This run uses the ASAP7 PDK with modified .lib files. The gates' delay, capacitance and power values were changed, so the results differ from those of the original ASAP7. The other PDK files (.lef, .gds, wire RC) are unchanged.

File: src/rtl/pin_conditioner.sv
// Synchronizes, debounces and edge-detects raw board pins, and reports the edges through a valid/ready event mask.
// Pin latency is SYNC_STAGES+DEBOUNCE_CYCLES-1 edges; pending events are held until acknowledged, and a repeat event on a held bit sets overflow.
module pin_conditioner #(
  parameter int WIDTH           = 8,
  parameter int SYNC_STAGES     = 2,
  parameter int DEBOUNCE_CYCLES = 4
) (
  input  logic             clk,
  input  logic             rst,
  input  logic [WIDTH-1:0] input_pins,
  input  logic [WIDTH-1:0] rise_en,
  input  logic [WIDTH-1:0] fall_en,
  output logic [WIDTH-1:0] pins_out,
  output logic             evt_valid,
  input  logic             evt_ready,
  output logic [WIDTH-1:0] evt_data,
  output logic             evt_overflow,
  output logic             irq
);

  localparam logic [7:0] CNT_MAX = 8'(DEBOUNCE_CYCLES - 1);

  logic [SYNC_STAGES-1:0][WIDTH-1:0] sync_q;
  logic [WIDTH-1:0] synced;
  logic [WIDTH-1:0] stable;
  logic [WIDTH-1:0] accept;
  logic [WIDTH-1:0] new_evt;
  logic [WIDTH-1:0] pending;
  logic [WIDTH-1:0] pending_next;
  logic [7:0]       cnt      [WIDTH];
  logic [7:0]       cnt_next [WIDTH];
  logic             overflow;
  logic             overflow_next;
  logic             handshake;

  assign synced = sync_q[SYNC_STAGES-1];

  // A bit is accepted on the edge its counter has already seen DEBOUNCE_CYCLES-1 differing cycles.
  always_comb begin
    accept = '0;
    for (int i = 0; i < WIDTH; i++) begin
      cnt_next[i] = 8'd0;
      if (synced[i] != stable[i]) begin
        if (cnt[i] == CNT_MAX) begin
          accept[i] = 1'b1;
        end else begin
          cnt_next[i] = cnt[i] + 8'd1;
        end
      end
    end
  end

  assign new_evt   = accept & ((synced & rise_en) | (~synced & fall_en));
  assign handshake = evt_valid & evt_ready;

  // New events win over a same-edge acknowledge; overflow only counts losses on un-acknowledged bits.
  assign pending_next  = (handshake ? '0 : pending) | new_evt;
  assign overflow_next = handshake ? 1'b0 : (overflow | (|(new_evt & pending)));

  always_ff @(posedge clk or posedge rst) begin
    if (rst) begin
      sync_q   <= '0;
      stable   <= '0;
      pending  <= '0;
      overflow <= 1'b0;
      for (int i = 0; i < WIDTH; i++) begin
        cnt[i] <= 8'd0;
      end
    end else begin
      sync_q   <= {sync_q[SYNC_STAGES-2:0], input_pins};
      stable   <= stable ^ accept;
      pending  <= pending_next;
      overflow <= overflow_next;
      for (int i = 0; i < WIDTH; i++) begin
        cnt[i] <= cnt_next[i];
      end
    end
  end

  assign pins_out     = stable;
  assign evt_data     = pending;
  assign evt_valid    = |pending;
  assign evt_overflow = overflow;
  assign irq          = evt_valid | overflow;

endmodule

File: config.mk
export PLATFORM = asap7
export DESIGN_NAME = pin_conditioner
export DESIGN_NICKNAME = d
export VERILOG_FILES = /design/src/rtl/pin_conditioner.sv
export SDC_FILE = /design/constraint.sdc
export NUM_CORES = 1
export LEC_CHECK = 0
export BUFFER_PORTS_ARGS = -buffer_cell BUFx2_ASAP7_75t_R
export CORE_UTILIZATION = 50
export CORNER = TC
export CTS_BUF_LIST = BUFx4_ASAP7_75t_R BUFx8_ASAP7_75t_R BUFx16f_ASAP7_75t_R
export DETAILED_ROUTE_END_ITERATION = 6
export PLACE_DENSITY = 0.71
export SLEW_MARGIN = 20
export SYNTH_ARGS = -nofsm -noshare
export SYNTH_HDL_FRONTEND = slang
export SYNTH_SLANG_ARGS = --single-unit
export TC_NLDM_LIB_FILES = /design/modified/asap7sc7p5t_AO_RVT_TT_nldm_211120.lib /design/modified/asap7sc7p5t_INVBUF_RVT_TT_nldm_220122.lib /design/modified/asap7sc7p5t_OA_RVT_TT_nldm_211120.lib /design/modified/asap7sc7p5t_SIMPLE_RVT_TT_nldm_211120.lib /design/modified/asap7sc7p5t_SEQ_RVT_TT_nldm_220123.lib
File: constraint.sdc
# times in ps, capacitances in fF
create_clock -name clk -period 620 [get_ports clk]
set_input_delay 62 -clock clk [delete_from_list [all_inputs] [get_ports clk]]
set_output_delay 62 -clock clk [all_outputs]
set_load 0.5 [all_outputs]
File: asap7_excerpts/config.mk
# Some lines of asap7/config.mk
# The design's config.mk overrides what is set with ?=.
export DONT_USE_CELLS          = *x1p*_ASAP7* *xp*_ASAP7*
export DONT_USE_CELLS          += SDF* ICG*
export MIN_ROUTING_LAYER       ?= M2
export MIN_CLK_ROUTING_LAYER   ?= M4
export MAX_ROUTING_LAYER       ?= M7
File: asap7_excerpts/tech.lef
# Some lines of asap7/lef/asap7_tech_1x_201209.lef
LAYER M2
  TYPE ROUTING ;
  DIRECTION HORIZONTAL ;
  WIDTH 0.018 ;
  PITCH 0.045 0.036 ;
END M2
LAYER M3
  TYPE ROUTING ;
  DIRECTION VERTICAL ;
  PITCH 0.036 ;
  WIDTH 0.018 ;
END M3
LAYER M4
  TYPE ROUTING ;
  DIRECTION HORIZONTAL ;
  PITCH 0.048 ;
  WIDTH 0.024 ;
END M4
LAYER M5
  TYPE ROUTING ;
  DIRECTION VERTICAL ;
  PITCH 0.048 ;
  WIDTH 0.024 ;
END M5
LAYER M6
  TYPE ROUTING ;
  DIRECTION HORIZONTAL ;
  PITCH 0.064 ;
  WIDTH 0.032 ;
END M6
LAYER M7
  TYPE ROUTING ;
  DIRECTION VERTICAL ;
  PITCH 0.064 ;
  WIDTH 0.032 ;
  TYPE ROUTING ;
  DIRECTION VERTICAL ;
END M7
# Some lines of asap7/lef/asap7sc7p5t_28_R_1x_220121a.lef
SITE asap7sc7p5t
  CLASS CORE ;
  SIZE 0.054 BY 0.270 ;
END asap7sc7p5t
File: asap7_excerpts/setRC.tcl
# Some lines of asap7/setRC.tcl
# Resistance in kohm and capacitance in fF, per um of wire. Final timing uses extracted values instead.
set_layer_rc -layer M2 -resistance 4.62311E-02 -capacitance 1.84542E-01
set_layer_rc -layer M3 -resistance 3.63251E-02 -capacitance 1.53955E-01
set_layer_rc -layer M4 -resistance 2.03083E-02 -capacitance 1.89434E-01
set_layer_rc -layer M5 -resistance 1.93005E-02 -capacitance 1.71593E-01
set_layer_rc -layer M6 -resistance 1.18619E-02 -capacitance 1.76146E-01
set_layer_rc -layer M7 -resistance 1.25311E-02 -capacitance 1.47030E-01
set_wire_rc -signal -resistance 3.23151E-02 -capacitance 1.73323E-01
set_wire_rc -clock -resistance 5.13971E-02 -capacitance 1.44549E-01
File: asap7_excerpts/modified/cells.lib
/* modified .lib: these are not the original PDK's values */
/* An excerpt, not the whole library; the values are the modified ones that the flow read. Cells:
   for some kinds of gate, the type with the most total area after synthesis (run 1). Some cells of
   the worst setup path after synthesis (run 1) are included. Delay tables are given for some arcs
   of that path, cut to the rows and columns near its slews and loads. Of an arc's conditions, only
   those that set its delay on the path are kept. Further tables are examples, with their first few
   index points only. All files have the units and conditions of the first. Other cells, attributes
   and tables are omitted. */
/* /design/modified/asap7sc7p5t_AO_RVT_TT_nldm_211120.lib (modified) */
library (asap7sc7p5t_AO_RVT_TT_nldm_211120) {
  delay_model : table_lookup;
  capacitive_load_unit (1,ff);
  leakage_power_unit : "1pW";
  time_unit : "1ps";
  voltage_unit : "1V";
  nom_voltage : 0.7;
  lu_table_template (delay_template_7x7_x1) {
    variable_1 : input_net_transition;
    variable_2 : total_output_net_capacitance;
  }
  cell (AO21x1_ASAP7_75t_R) {
    area : 0.08748;
    leakage_power () {
      value : 230.533;
    }
    pin (Y) {
      direction : output;
      function : "(A1 * A2) + (B)";
    }
    pin (A1) {
      direction : input;
      capacitance : 0.544905;
    }
    pin (A2) {
      direction : input;
      capacitance : 0.55862;
    }
    pin (B) {
      direction : input;
      capacitance : 0.559322;
    }
  }
  cell (AO222x2_ASAP7_75t_R) {
    area : 0.17496;
    pin (Y) {
      direction : output;
      function : "(A1 * A2) + (B1 * B2) + (C1 * C2)";
      timing () {
        related_pin : "A2";
        timing_sense : positive_unate;
        timing_type : combinational;
        when : "(A1 * B1 * !B2 * !C1 * !C2)";
        cell_rise (delay_template_7x7_x1) {
          index_1 ("5, 10");
          index_2 ("1.44, 2.88, 5.76");
          values ( \
            "23.3042, 26.8503, 32.7856", \
            "24.3668, 27.9031, 33.8454" \
          );
        }
      }
    }
    pin (A1) {
      direction : input;
      capacitance : 0.537;
    }
    pin (A2) {
      direction : input;
      capacitance : 0.504373;
    }
    pin (B1) {
      direction : input;
      capacitance : 0.53351;
    }
    pin (B2) {
      direction : input;
      capacitance : 0.489065;
    }
    pin (C1) {
      direction : input;
      capacitance : 0.577361;
    }
    pin (C2) {
      direction : input;
      capacitance : 0.534871;
    }
  }
}
/* /design/modified/asap7sc7p5t_INVBUF_RVT_TT_nldm_220122.lib (modified) */
library (asap7sc7p5t_INVBUF_RVT_TT_nldm_211120) {
  lu_table_template (delay_template_7x7_x1) {
    variable_1 : input_net_transition;
    variable_2 : total_output_net_capacitance;
  }
  cell (BUFx2_ASAP7_75t_R) {
    area : 0.0729;
    leakage_power () {
      value : 214.189;
    }
    pin (Y) {
      direction : output;
      function : "A";
      timing () {
        related_pin : "A";
        timing_sense : positive_unate;
        timing_type : combinational;
        cell_rise (delay_template_7x7_x1) {
          index_1 ("5, 10");
          index_2 ("1.44, 2.88, 5.76");
          values ( \
            "15.4252, 18.4452, 23.8874", \
            "17.0444, 20.001, 25.5428" \
          );
        }
      }
    }
    pin (A) {
      direction : input;
      capacitance : 0.448794;
    }
  }
  cell (INVx1_ASAP7_75t_R) {
    area : 0.04374;
    leakage_power () {
      value : 127.897;
    }
    pin (Y) {
      direction : output;
      function : "!A";
      timing () {
        related_pin : "A";
        timing_sense : negative_unate;
        timing_type : combinational;
        cell_rise (delay_template_7x7_x1) {
          index_1 ("5, 10");
          index_2 ("0.72, 1.44");
          values ( \
            "5.38758, 7.67618", \
            "6.7855, 9.0604" \
          );
        }
      }
    }
    pin (A) {
      direction : input;
      capacitance : 0.743914;
    }
  }
}
/* /design/modified/asap7sc7p5t_OA_RVT_TT_nldm_211120.lib (modified) */
library (asap7sc7p5t_OA_RVT_TT_nldm_211120) {
  lu_table_template (delay_template_7x7_x1) {
    variable_1 : input_net_transition;
    variable_2 : total_output_net_capacitance;
  }
  cell (OA21x2_ASAP7_75t_R) {
    area : 0.10206;
    leakage_power () {
      value : 234.725;
    }
    pin (Y) {
      direction : output;
      function : "(A1 * B) + (A2 * B)";
      timing () {
        related_pin : "B";
        timing_sense : positive_unate;
        timing_type : combinational;
        when : "(A1 * !A2)";
        cell_rise (delay_template_7x7_x1) {
          index_1 ("10, 20, 40");
          index_2 ("1.44, 2.88");
          values ( \
            "17.896, 20.7633", \
            "19.6813, 22.544", \
            "22.8503, 25.7477" \
          );
        }
      }
    }
    pin (A1) {
      direction : input;
      capacitance : 0.698902;
    }
    pin (A2) {
      direction : input;
      capacitance : 0.736963;
    }
    pin (B) {
      direction : input;
      capacitance : 0.721544;
    }
  }
  cell (OA31x2_ASAP7_75t_R) {
    area : 0.2187;
    pin (Y) {
      direction : output;
      function : "(A1 * B1) + (A2 * B1) + (A3 * B1)";
      timing () {
        related_pin : "A1";
        timing_sense : positive_unate;
        timing_type : combinational;
        cell_rise (delay_template_7x7_x1) {
          index_1 ("5, 10, 20");
          index_2 ("1.44, 2.88");
          values ( \
            "21.6172, 24.7485", \
            "22.7317, 25.857", \
            "25.1247, 28.2535" \
          );
        }
      }
    }
    pin (A1) {
      direction : input;
      capacitance : 1.11101;
    }
    pin (A2) {
      direction : input;
      capacitance : 1.11676;
    }
    pin (A3) {
      direction : input;
      capacitance : 1.34019;
    }
    pin (B1) {
      direction : input;
      capacitance : 0.632268;
    }
  }
}
/* /design/modified/asap7sc7p5t_SIMPLE_RVT_TT_nldm_211120.lib (modified) */
library (asap7sc7p5t_SIMPLE_RVT_TT_nldm_211120) {
  lu_table_template (delay_template_7x7_x1) {
    variable_1 : input_net_transition;
    variable_2 : total_output_net_capacitance;
  }
  power_lut_template (power_template_7x7_x1) {
    variable_1 : input_transition_time;
    variable_2 : total_output_net_capacitance;
  }
  cell (AND3x1_ASAP7_75t_R) {
    area : 0.08748;
    leakage_power () {
      value : 124.942;
    }
    pin (Y) {
      direction : output;
      function : "(A * B * C)";
      internal_power () {
        related_pin : "C";
        rise_power (power_template_7x7_x1) {
          index_1 ("5, 10, 20");
          index_2 ("0.72, 1.44");
          values ( \
            "0.128841, 0.134461", \
            "0.124604, 0.129967", \
            "0.118358, 0.123223" \
          );
        }
      }
    }
    pin (A) {
      direction : input;
      capacitance : 0.690013;
    }
    pin (B) {
      direction : input;
      capacitance : 0.647028;
    }
    pin (C) {
      direction : input;
      capacitance : 0.646179;
    }
  }
  cell (AND4x1_ASAP7_75t_R) {
    area : 0.10206;
    pin (Y) {
      direction : output;
      function : "(A * B * C * D)";
      timing () {
        related_pin : "A";
        timing_sense : positive_unate;
        timing_type : combinational;
        cell_rise (delay_template_7x7_x1) {
          index_1 ("20, 40, 80");
          index_2 ("0.72, 1.44");
          values ( \
            "27.7559, 31.5585", \
            "32.5179, 36.3782", \
            "39.1367, 43.017" \
          );
        }
      }
      timing () {
        related_pin : "D";
        timing_sense : positive_unate;
        timing_type : combinational;
        cell_rise (delay_template_7x7_x1) {
          index_1 ("10, 20, 40");
          index_2 ("1.44, 2.88");
          values ( \
            "31.8843, 38.3069", \
            "33.3119, 39.7301", \
            "35.7552, 42.1958" \
          );
        }
      }
    }
    pin (A) {
      direction : input;
      capacitance : 0.695705;
    }
    pin (B) {
      direction : input;
      capacitance : 0.64645;
    }
    pin (C) {
      direction : input;
      capacitance : 0.642686;
    }
    pin (D) {
      direction : input;
      capacitance : 0.664301;
    }
  }
  cell (NAND2x1_ASAP7_75t_R) {
    area : 0.08748;
    leakage_power () {
      value : 162.399;
    }
    pin (Y) {
      direction : output;
      function : "(!A) + (!B)";
      timing () {
        related_pin : "A";
        timing_sense : negative_unate;
        timing_type : combinational;
        cell_rise (delay_template_7x7_x1) {
          index_1 ("5, 10, 20");
          index_2 ("0.72, 1.44");
          values ( \
            "6.12249, 7.87137", \
            "7.13457, 8.94086", \
            "9.29291, 11.0652" \
          );
        }
      }
    }
    pin (A) {
      direction : input;
      capacitance : 0.930772;
    }
    pin (B) {
      direction : input;
      capacitance : 0.930911;
    }
  }
  cell (NOR2x1_ASAP7_75t_R) {
    area : 0.08748;
    leakage_power () {
      value : 128.018;
    }
    pin (Y) {
      direction : output;
      function : "(!A * !B)";
      timing () {
        related_pin : "A";
        timing_sense : negative_unate;
        timing_type : combinational;
        cell_rise (delay_template_7x7_x1) {
          index_1 ("5, 10, 20");
          index_2 ("0.72, 1.44, 2.88");
          values ( \
            "6.83716, 8.90402, 12.9758", \
            "7.94484, 10.028, 14.1209", \
            "9.70351, 12.0216, 16.1364" \
          );
        }
      }
    }
    pin (A) {
      direction : input;
      capacitance : 1.23167;
    }
    pin (B) {
      direction : input;
      capacitance : 1.25113;
    }
  }
  cell (OR2x2_ASAP7_75t_R) {
    area : 0.08748;
    leakage_power () {
      value : 213.264;
    }
    pin (Y) {
      direction : output;
      function : "(A) + (B)";
      timing () {
        related_pin : "A";
        timing_sense : positive_unate;
        timing_type : combinational;
        cell_rise (delay_template_7x7_x1) {
          index_1 ("5, 10, 20");
          index_2 ("1.44, 2.88");
          values ( \
            "12.3355, 14.5847", \
            "13.5117, 15.7716", \
            "15.7567, 17.9874" \
          );
        }
      }
    }
    pin (A) {
      direction : input;
      capacitance : 0.57259;
    }
    pin (B) {
      direction : input;
      capacitance : 0.588463;
    }
  }
  cell (TIEHIx1_ASAP7_75t_R) {
    area : 0.04374;
    leakage_power () {
      value : 1.48185;
    }
    pin (H) {
      direction : output;
      function : "1";
    }
  }
  cell (XOR2x2_ASAP7_75t_R) {
    area : 0.16038;
    leakage_power () {
      value : 294.333;
    }
    pin (Y) {
      direction : output;
      function : "(A * !B) + (!A * B)";
      timing () {
        related_pin : "A";
        timing_sense : positive_unate;
        timing_type : combinational;
        when : "!B";
        cell_rise (delay_template_7x7_x1) {
          index_1 ("5, 10");
          index_2 ("1.44, 2.88, 5.76");
          values ( \
            "16.798, 19.6469, 24.5294", \
            "17.6777, 20.5247, 25.4071" \
          );
        }
      }
      internal_power () {
        related_pin : "B";
        when : "!A";
        rise_power (power_template_7x7_x1) {
          index_1 ("5, 10");
          index_2 ("1.44, 2.88");
          values ( \
            "0.330759, 0.341103", \
            "0.326078, 0.336993" \
          );
        }
      }
    }
    pin (A) {
      direction : input;
      capacitance : 1.06817;
    }
    pin (B) {
      direction : input;
      capacitance : 1.12756;
    }
  }
}
/* /design/modified/asap7sc7p5t_SEQ_RVT_TT_nldm_220123.lib (modified) */
library (asap7sc7p5t_SEQ_RVT_TT_nldm_220123) {
  lu_table_template (delay_template_7x7) {
    variable_1 : input_net_transition;
    variable_2 : total_output_net_capacitance;
  }
  power_lut_template (passive_power_template_7x1) {
    variable_1 : input_transition_time;
  }
  cell (DFFASRHQNx1_ASAP7_75t_R) {
    area : 0.37908;
    leakage_power () {
      value : 513.628;
    }
    pin (QN) {
      direction : output;
      function : "IQN";
      timing () {
        related_pin : "CLK";
        timing_sense : non_unate;
        timing_type : rising_edge;
        cell_rise (delay_template_7x7) {
          index_1 ("5, 10");
          index_2 ("1.44, 2.88, 5.76");
          values ( \
            "50.8253, 58.5014, 71.1978", \
            "52.376, 60.0574, 72.7546" \
          );
        }
      }
    }
    pin (CLK) {
      direction : input;
      capacitance : 0.407351;
      internal_power () {
        when : "(!D * !RESETN * !SETN * !QN)";
        rise_power (passive_power_template_7x1) {
          index_1 ("5, 10");
          values ( \
            "0.275024, 0.272031" \
          );
        }
      }
    }
    pin (D) {
      direction : input;
      capacitance : 0.494278;
    }
    pin (RESETN) {
      direction : input;
      capacitance : 0.651015;
    }
    pin (SETN) {
      direction : input;
      capacitance : 0.949916;
    }
    ff (IQN,IQNN) {
      clear : "!SETN";
      clocked_on : "CLK";
      next_state : "!D";
      preset : "!RESETN";
    }
  }
}
Results with the modified .lib:
### Cells and area after synthesis (run 1), for the excerpt's cell types

Instances and area
* DFFASRHQNx1: number 97, area 36.771 µm²
* AND3x1: number 48, area 4.199 µm²
* XOR2x2: number 24, area 3.849 µm²
* NAND2x1: number 38, area 3.324 µm²
* AND4x1: number 22, area 2.245 µm²
* INVx1: number 42, area 1.837 µm²
* OR2x2: number 21, area 1.837 µm²
* OA21x2: number 15, area 1.531 µm²
* BUFx2: number 12, area 0.875 µm²
* NOR2x1: number 8, area 0.700 µm²
* AO21x1: number 7, area 0.612 µm²
* OA31x2: number 1, area 0.219 µm²
* AO222x2: number 1, area 0.175 µm²
* TIEHIx1: number 1, area 0.044 µm²
* types not in the excerpt (11): number 72, area 6.940 µm²
* total: number 409, area 65.158 µm²

### Slew, load and delay along the worst setup path after synthesis (run 1)

No wires, ideal clock.

* kind: register -> register
* launch clock arrival: 0.0 ps

Arc by arc
* DFFASRHQNx1: arc CLK to QN, edges rise to rise, input slew 0.0 ps, fanout 4, output load 3.49 fF, arc delay 59.6 ps
* AND4x1: arc A to Y, edges rise to rise, input slew 39.9 ps, fanout 1, output load 0.66 fF, arc delay 32.2 ps
* AND4x1: arc D to Y, edges rise to rise, input slew 13.6 ps, fanout 3, output load 2.05 fF, arc delay 35.1 ps
* OA21x2: arc B to Y, edges rise to rise, input slew 24.1 ps, fanout 2, output load 1.06 fF, arc delay 19.6 ps
* AO222x2: arc A2 to Y, edges rise to rise, input slew 8.4 ps, fanout 1, output load 1.09 fF, arc delay 23.2 ps
* OA31x2: arc A1 to Y, edges rise to rise, input slew 11.0 ps, fanout 1, output load 0.49 fF, arc delay 20.9 ps

* arrival: 190.6 ps
* required time: 603.3 ps
* slack: 412.7 ps

Results with the modified .lib:
==> flow_metrics.env, run 1 <==
export IMPL_status="complete, no violations"
export IMPL_hold_slack_ps=5.284
export IMPL_core_sq_um=125.5
export IMPL_finalCritPeriodShare=0.4478
export IMPL_cts_hold_buf=0
export IMPL_cts_sinks=97
export IMPL_cts_tree="done"
export IMPL_dieArea_sq_um=180.0
export IMPL_gp_congestion=0.5341
export IMPL_rsz0062_at_grt="no"
export IMPL_grt_pass1_wl_mm=1.696
export IMPL_maxCapViolCount=0
export IMPL_r2r_end="evt_overflow"
export IMPL_die_h_um=13.42
export IMPL_diodes=0
export IMPL_r2r_start="cnt[52]"
export IMPL_yosys_cell_types_count=25
export IMPL_final_nets=572
export IMPL_drc=0
export IMPL_clk_pin_slew_ps=22
export IMPL_drive_above_1_share=0.2755
export IMPL_via_count=4043
export IMPL_yosys_register_bits=97
export IMPL_placedCellCount=616
export IMPL_power_leakage_nw=76.82
export IMPL_period_needed_ps=277.6
export IMPL_start_util=0.5190
export IMPL_ant_nets=0
export IMPL_crit_start="evt_data[7]"
export IMPL_drtPass1Iterations=3
export IMPL_crit_required_ps=558
export IMPL_stdcell_count=630
export IMPL_finClkSkew_ps=3.552
export IMPL_endpoint_kind="output port"
export IMPL_grtUsageTotal=0.07276
export IMPL_final_setup_viol_count=0
export IMPL_synth_commonest_cells="97 x DFFASRHQNx1, 48 x AND3x1, 42 x INVx1"
export IMPL_routed_wl_mm=1.034
export IMPL_rr_worst_depth=5
export IMPL_post_drt_wl_per_cell_um=1.641
export IMPL_max_clock_freq_ghz=3.602
export IMPL_synth_area_per_cell_sq_um=0.1593
export IMPL_crit_type="flop to output port"
export IMPL_cts_made_buffers=9
export IMPL_synth_warnings=1
export IMPL_cts_htree_levels=3
export IMPL_place_ws_ps=404.4
export IMPL_die_width_um=13.42
export IMPL_arrival_ps=216
export IMPL_cp_max_fo=4
export IMPL_powerDensity_mw_per_mm2=6974
export IMPL_place_area_sq_um=73.82
export IMPL_final_area_sq_um=75.13
export IMPL_slowest_stage="DFFASRHQNx1"
export IMPL_cts_setup_buffers=0
export IMPL_synth_flop_cell="DFFASRHQNx1"
export IMPL_grt_max_degree=52
export IMPL_async_flop_share=1.000
export IMPL_viasPerCell=6.417
export IMPL_hold_viol_final=0
export IMPL_cp_cell_sequence="INVx1 -> OR4x1 -> OR5x1 -> OR2x2 -> BUFx2"
export IMPL_fin_ws_ps=342.4
export IMPL_grt_overflow=0
export IMPL_cpPeakStageDelay_ps=51
export IMPL_ir_worst_vdd_mv=2.289
export IMPL_final_setup_tns_ps=0
export IMPL_ctsResizeCount=0
export IMPL_synth_yosys_seq_area_share=0.5643
export IMPL_grt_pass1_vias=3719
export IMPL_worst_slew_pin_slew_ps=144.9
export IMPL_clk_path_buf_depth=2
export IMPL_yosysMostFrequentCell="DFFASRHQNx1"
export IMPL_syn_instance_count=409
export IMPL_slew_headroom=0.5473
export IMPL_synth_cell_area_sq_um=65.16
export IMPL_ioPinCount=46
export IMPL_r2r_slack_ps=400
export IMPL_synth_top_area_frac=0.5643
export IMPL_worstSetupStartpointType="flop"
export IMPL_clk_latency_ps=56
export IMPL_clockRootBuffer="BUFx4"
export IMPL_rows=41
export IMPL_dpl_hpwl_um=750.6
export IMPL_yosys_top_cells_area="DFFASRHQNx1 56%, AND3x1 6.4%, XOR2x2 5.9%"
export IMPL_slew_viol_final=0
export IMPL_hp_class="input pin to flop"
export IMPL_synth_largest_area_cell="DFFASRHQNx1"
export IMPL_endpoint="irq"
export IMPL_area_growth_pct=15.31
export IMPL_io_buffers=45
export IMPL_dr_first_iter_drc_count=81
where the power goes:
group / total [mW] / switching, mW / internal (mW)
combinational: 0.202 / 0.0739 / 0.128
sequential: 0.226 / 0.0474 / 0.178
clock: 0.0964 / 0.0498 / 0.0466
total: 0.524 / 0.171 / 0.353
cell families after synthesis:
family                    Yosys count  share of synthesized area
buffers and inverters              60                    0.04990
xor gates and xnor gates           24                    0.05907
and+or+nand+nor                   190                     0.2636
AOI/OAI and AO/OA                  37                    0.06243
DFF                                97                     0.5643
other                               1                  0.0006713
critical path, delay by kind of cell, from the launching register on:
kind          cells  cell delay, ps
buf+inv           2              28
flops             1              51
simple gates      3              80
sequential cells by signal, indices dropped and copies added, names as in the netlist:
register      cells
pins_out          8
synced            8
cnt              64
sync_q            8
evt_overflow      1
evt_data          8
per-stage QoR:
stage | total power, mW | util
2_1_floorplan | 0.4118 | -
3_3_place_gp | 0.4286 | 0.5880
3_5_place_dp | 0.4314 | 0.5880
4_1_cts | 0.5264 | 0.5985
5_1_grt | 0.5417 | 0.5985
6_report | 0.5240 | 0.5985
cell usage in the layout, fill, tap and decap left out, types with 21 or more instances in the layout:
cell type / instances
NAND2x1: 38
INVx1: 43
XOR2x2: 24
TIEHIx1: 97
OR2x2: 21
DFFASRHQNx1: 97
AND4x1: 22
AND2x2: 24
BUFx2: 45
AND3x1: 48
worst min-delay path by stage:
stage               depth (start not counted)     startpoint  slack [ps]        end
finish                                      1  input_pins[5]           5  sync_q[5]
global route                                1  input_pins[4]         0.8  sync_q[4]
CTS                                         1  input_pins[5]           3  sync_q[5]
detailed placement                          1      sync_q[4]          41  synced[4]
global placement                            1      sync_q[1]          41  synced[1]
floorplan                                   1      sync_q[0]          41  synced[0]
final cells by class:
| cell class | count | area [sq um] |
|---|---|---|
| tap | 82 | 2.391 |
| tie | 97 | 4.243 |
| multi-input combinational | 251 | 25.09 |
| inverter | 43 | 1.954 |
| clock buffer | 12 | 1.225 |
| fill | 679 | 50.40 |
| clock inverter | 2 | 0.08748 |
| timing repair buffer | 46 | 3.368 |
| sequential | 97 | 36.77 |
metal layers:
metal	wire length, um	up-vias	track usage
M3	496	216	0.1385
M1	-	1524	-
M7	0	-	0
M6	0	0	0
M5	34	0	0.02934
M2	409	2269	0.1692
M4	93	34	0.02407
No activity file was read; power rests on OpenSTA's default activity.
==> run 2: changes to the inputs <==
--- a/config.mk
+++ b/config.mk
@@ -10,7 +10,7 @@
 export CORNER = TC
 export CTS_BUF_LIST = BUFx4_ASAP7_75t_R BUFx8_ASAP7_75t_R BUFx16f_ASAP7_75t_R
 export DETAILED_ROUTE_END_ITERATION = 6
-export PLACE_DENSITY = 0.71
+export PLACE_DENSITY = 0.73
 export SLEW_MARGIN = 20
 export SYNTH_ARGS = -nofsm -noshare
 export SYNTH_HDL_FRONTEND = slang
==> constraint.sdc (replaced) <==
# times in ps, capacitances in fF
create_clock -name clk -period 230 [get_ports clk]
set_input_delay 23 -clock clk [delete_from_list [all_inputs] [get_ports clk]]
set_output_delay 23 -clock clk [all_outputs]
set_load 0.5 [all_outputs]
Results with the modified .lib:
==> flow_metrics.env, run 2 (synthesis results as in run 1) <==
export IMPL_status="complete, but fails checks"
export IMPL_violations="negative setup slack"
export IMPL_final_setup_viol_count=1
export IMPL_cp_max_fo=3
export IMPL_grtUsageTotal=0.07645
export IMPL_maxCapViolCount=0
export IMPL_powerDensity_mw_per_mm2=19090
export IMPL_hold_viol_final=0
export IMPL_ir_worst_vdd_mv=6.353
export IMPL_slew_viol_final=0
export IMPL_drive_above_1_share=0.3482
export IMPL_diodes=0
export IMPL_r2r_start="cnt[53]"
export IMPL_period_needed_ps=230.8
export IMPL_io_buffers=45
export IMPL_cts_made_buffers=9
export IMPL_start_util=0.5190
export IMPL_grt_overflow=0
export IMPL_finClkSkew_ps=3.142
export IMPL_grt_pass1_vias=4021
export IMPL_stdcell_count=688
export IMPL_viasPerCell=6.121
export IMPL_finalCritPeriodShare=1.003
export IMPL_gp_congestion=0.5261
export IMPL_area_growth_pct=22.85
export IMPL_cts_htree_levels=3
export IMPL_final_cell_mix="97 x DFFASRHQNx1, 97 x TIEHIx1, 71 x BUFx2, 48 x AND3x1, 41 x INVx1"
export IMPL_power_leakage_nw=87.97
export IMPL_arrival_ps=208
export IMPL_worst_slew_pin_slew_ps=121.1
export IMPL_post_drt_wl_per_cell_um=1.551
export IMPL_clk_path_buf_depth=2
export IMPL_grt_max_degree=38
export IMPL_final_area_sq_um=80.04
export IMPL_slew_headroom=0.6214
export IMPL_endpoint_kind="output port"
export IMPL_placedCellCount=640
export IMPL_die_width_um=13.42
export IMPL_routed_wl_mm=1.067
export IMPL_fin_util=0.6376
export IMPL_clk_latency_ps=57
export IMPL_rr_worst_depth=5
export IMPL_die_h_um=13.42
export IMPL_max_clock_freq_ghz=4.334
export IMPL_rsz0062_at_grt="yes"
export IMPL_largest_reg_flops=64
export IMPL_dpl_hpwl_um=796.5
export IMPL_final_nets=628
export IMPL_drtPass1Iterations=4
export IMPL_rows=41
export IMPL_dieArea_sq_um=180.0
export IMPL_ant_nets=0
export IMPL_place_area_sq_um=76.03
export IMPL_grt_pass1_wl_mm=1.772
export IMPL_cts_tree="done"
export IMPL_hp_class="input pin to asynchronous set/reset pin"
export IMPL_clk_pin_slew_ps=23
export IMPL_cts_sinks=97
export IMPL_worstSetupStartpointType="flop"
export IMPL_regMostFlops="cnt"
export IMPL_crit_start="evt_data[6]"
export IMPL_drc=0
export IMPL_via_count=4211
export IMPL_dr_first_iter_drc_count=126
export IMPL_core_sq_um=125.5
export IMPL_clockRootBuffer="BUFx4"
export IMPL_crit_type="flop to output port"
export IMPL_fin_ws_ps=-0.7600
export IMPL_crit_required_ps=207
export IMPL_ioPinCount=46
run 2: area by class of cell:
| cell class | instances | area (sq um) |
|---|---|---|
| sequential | 97 | 36.77 |
| clock inverter | 6 | 0.3353 |
| multi-input combinational | 251 | 25.09 |
| clock buffer | 10 | 1.239 |
| timing repair buffer | 102 | 8.004 |
| fill | 636 | 45.49 |
| tie | 97 | 4.243 |
| tap | 82 | 2.391 |
| inverter | 43 | 1.968 |
run 2: per-layer routing:
layer  GRT usage  routed length (um)  vias up  part of all wire
M6             0                   0        0                 0
M5       0.02934                  39        0             0.037
M4       0.02430                 106       41             0.099
M7             0                   0        -                 0
M1             -                   -     1638                 -
M2        0.1663                 377     2323              0.35
M3        0.1568                 544      209              0.51
run 2: final timing paths:
kind                                 to  slack, ps
max                                 irq       -0.8
min                             cnt[61]          1
max reg2reg                evt_overflow         15
min reg2reg                   synced[1]         39
max in group asynchronous   evt_data[3]        144
min in group clk              sync_q[6]          9
run 2: metrics by stage:
| stage | setup WS (ps) | power (mW) | hold WS (ps) | TNS [ps] |
|---|---|---|---|---|
| after CTS | -2.346 | 1.535 | 0.6638 | -2.346 |
| after floorplan | 22.66 | 1.110 | 13.66 | 0 |
| after global placement | 22.19 | 1.218 | 27.62 | 0 |
| after global routing | -10.41 | 1.581 | 2.279 | -10.41 |
| after detailed placement | 20.75 | 1.227 | 27.73 | 0 |
| final | -0.7600 | 1.528 | 1.488 | -0.7600 |
run 2: what timing repair did:
action,CTS,global route
resized for setup,2,0
setup endpoints to repair,2,1
setup buffers,5,0
hold buffers,26,1
hold endpoints to repair,43,1
pin swaps,3,0
run 2: where the power goes:
| group | leakage, nW | internal, mW | switching (mW) |
|---|---|---|---|
| clock network | 3.19 | 0.139 | 0.147 |
| registers | 26.7 | 0.480 | 0.0851 |
| logic | 58.0 | 0.421 | 0.255 |
run 2: critical path, stage by stage (launching register included):
cell	delay [ps]
DFFASRHQNx1	52
INVx1	11
OR4x1	25
OR5x1	33
OR2x2	17
BUFx3	14
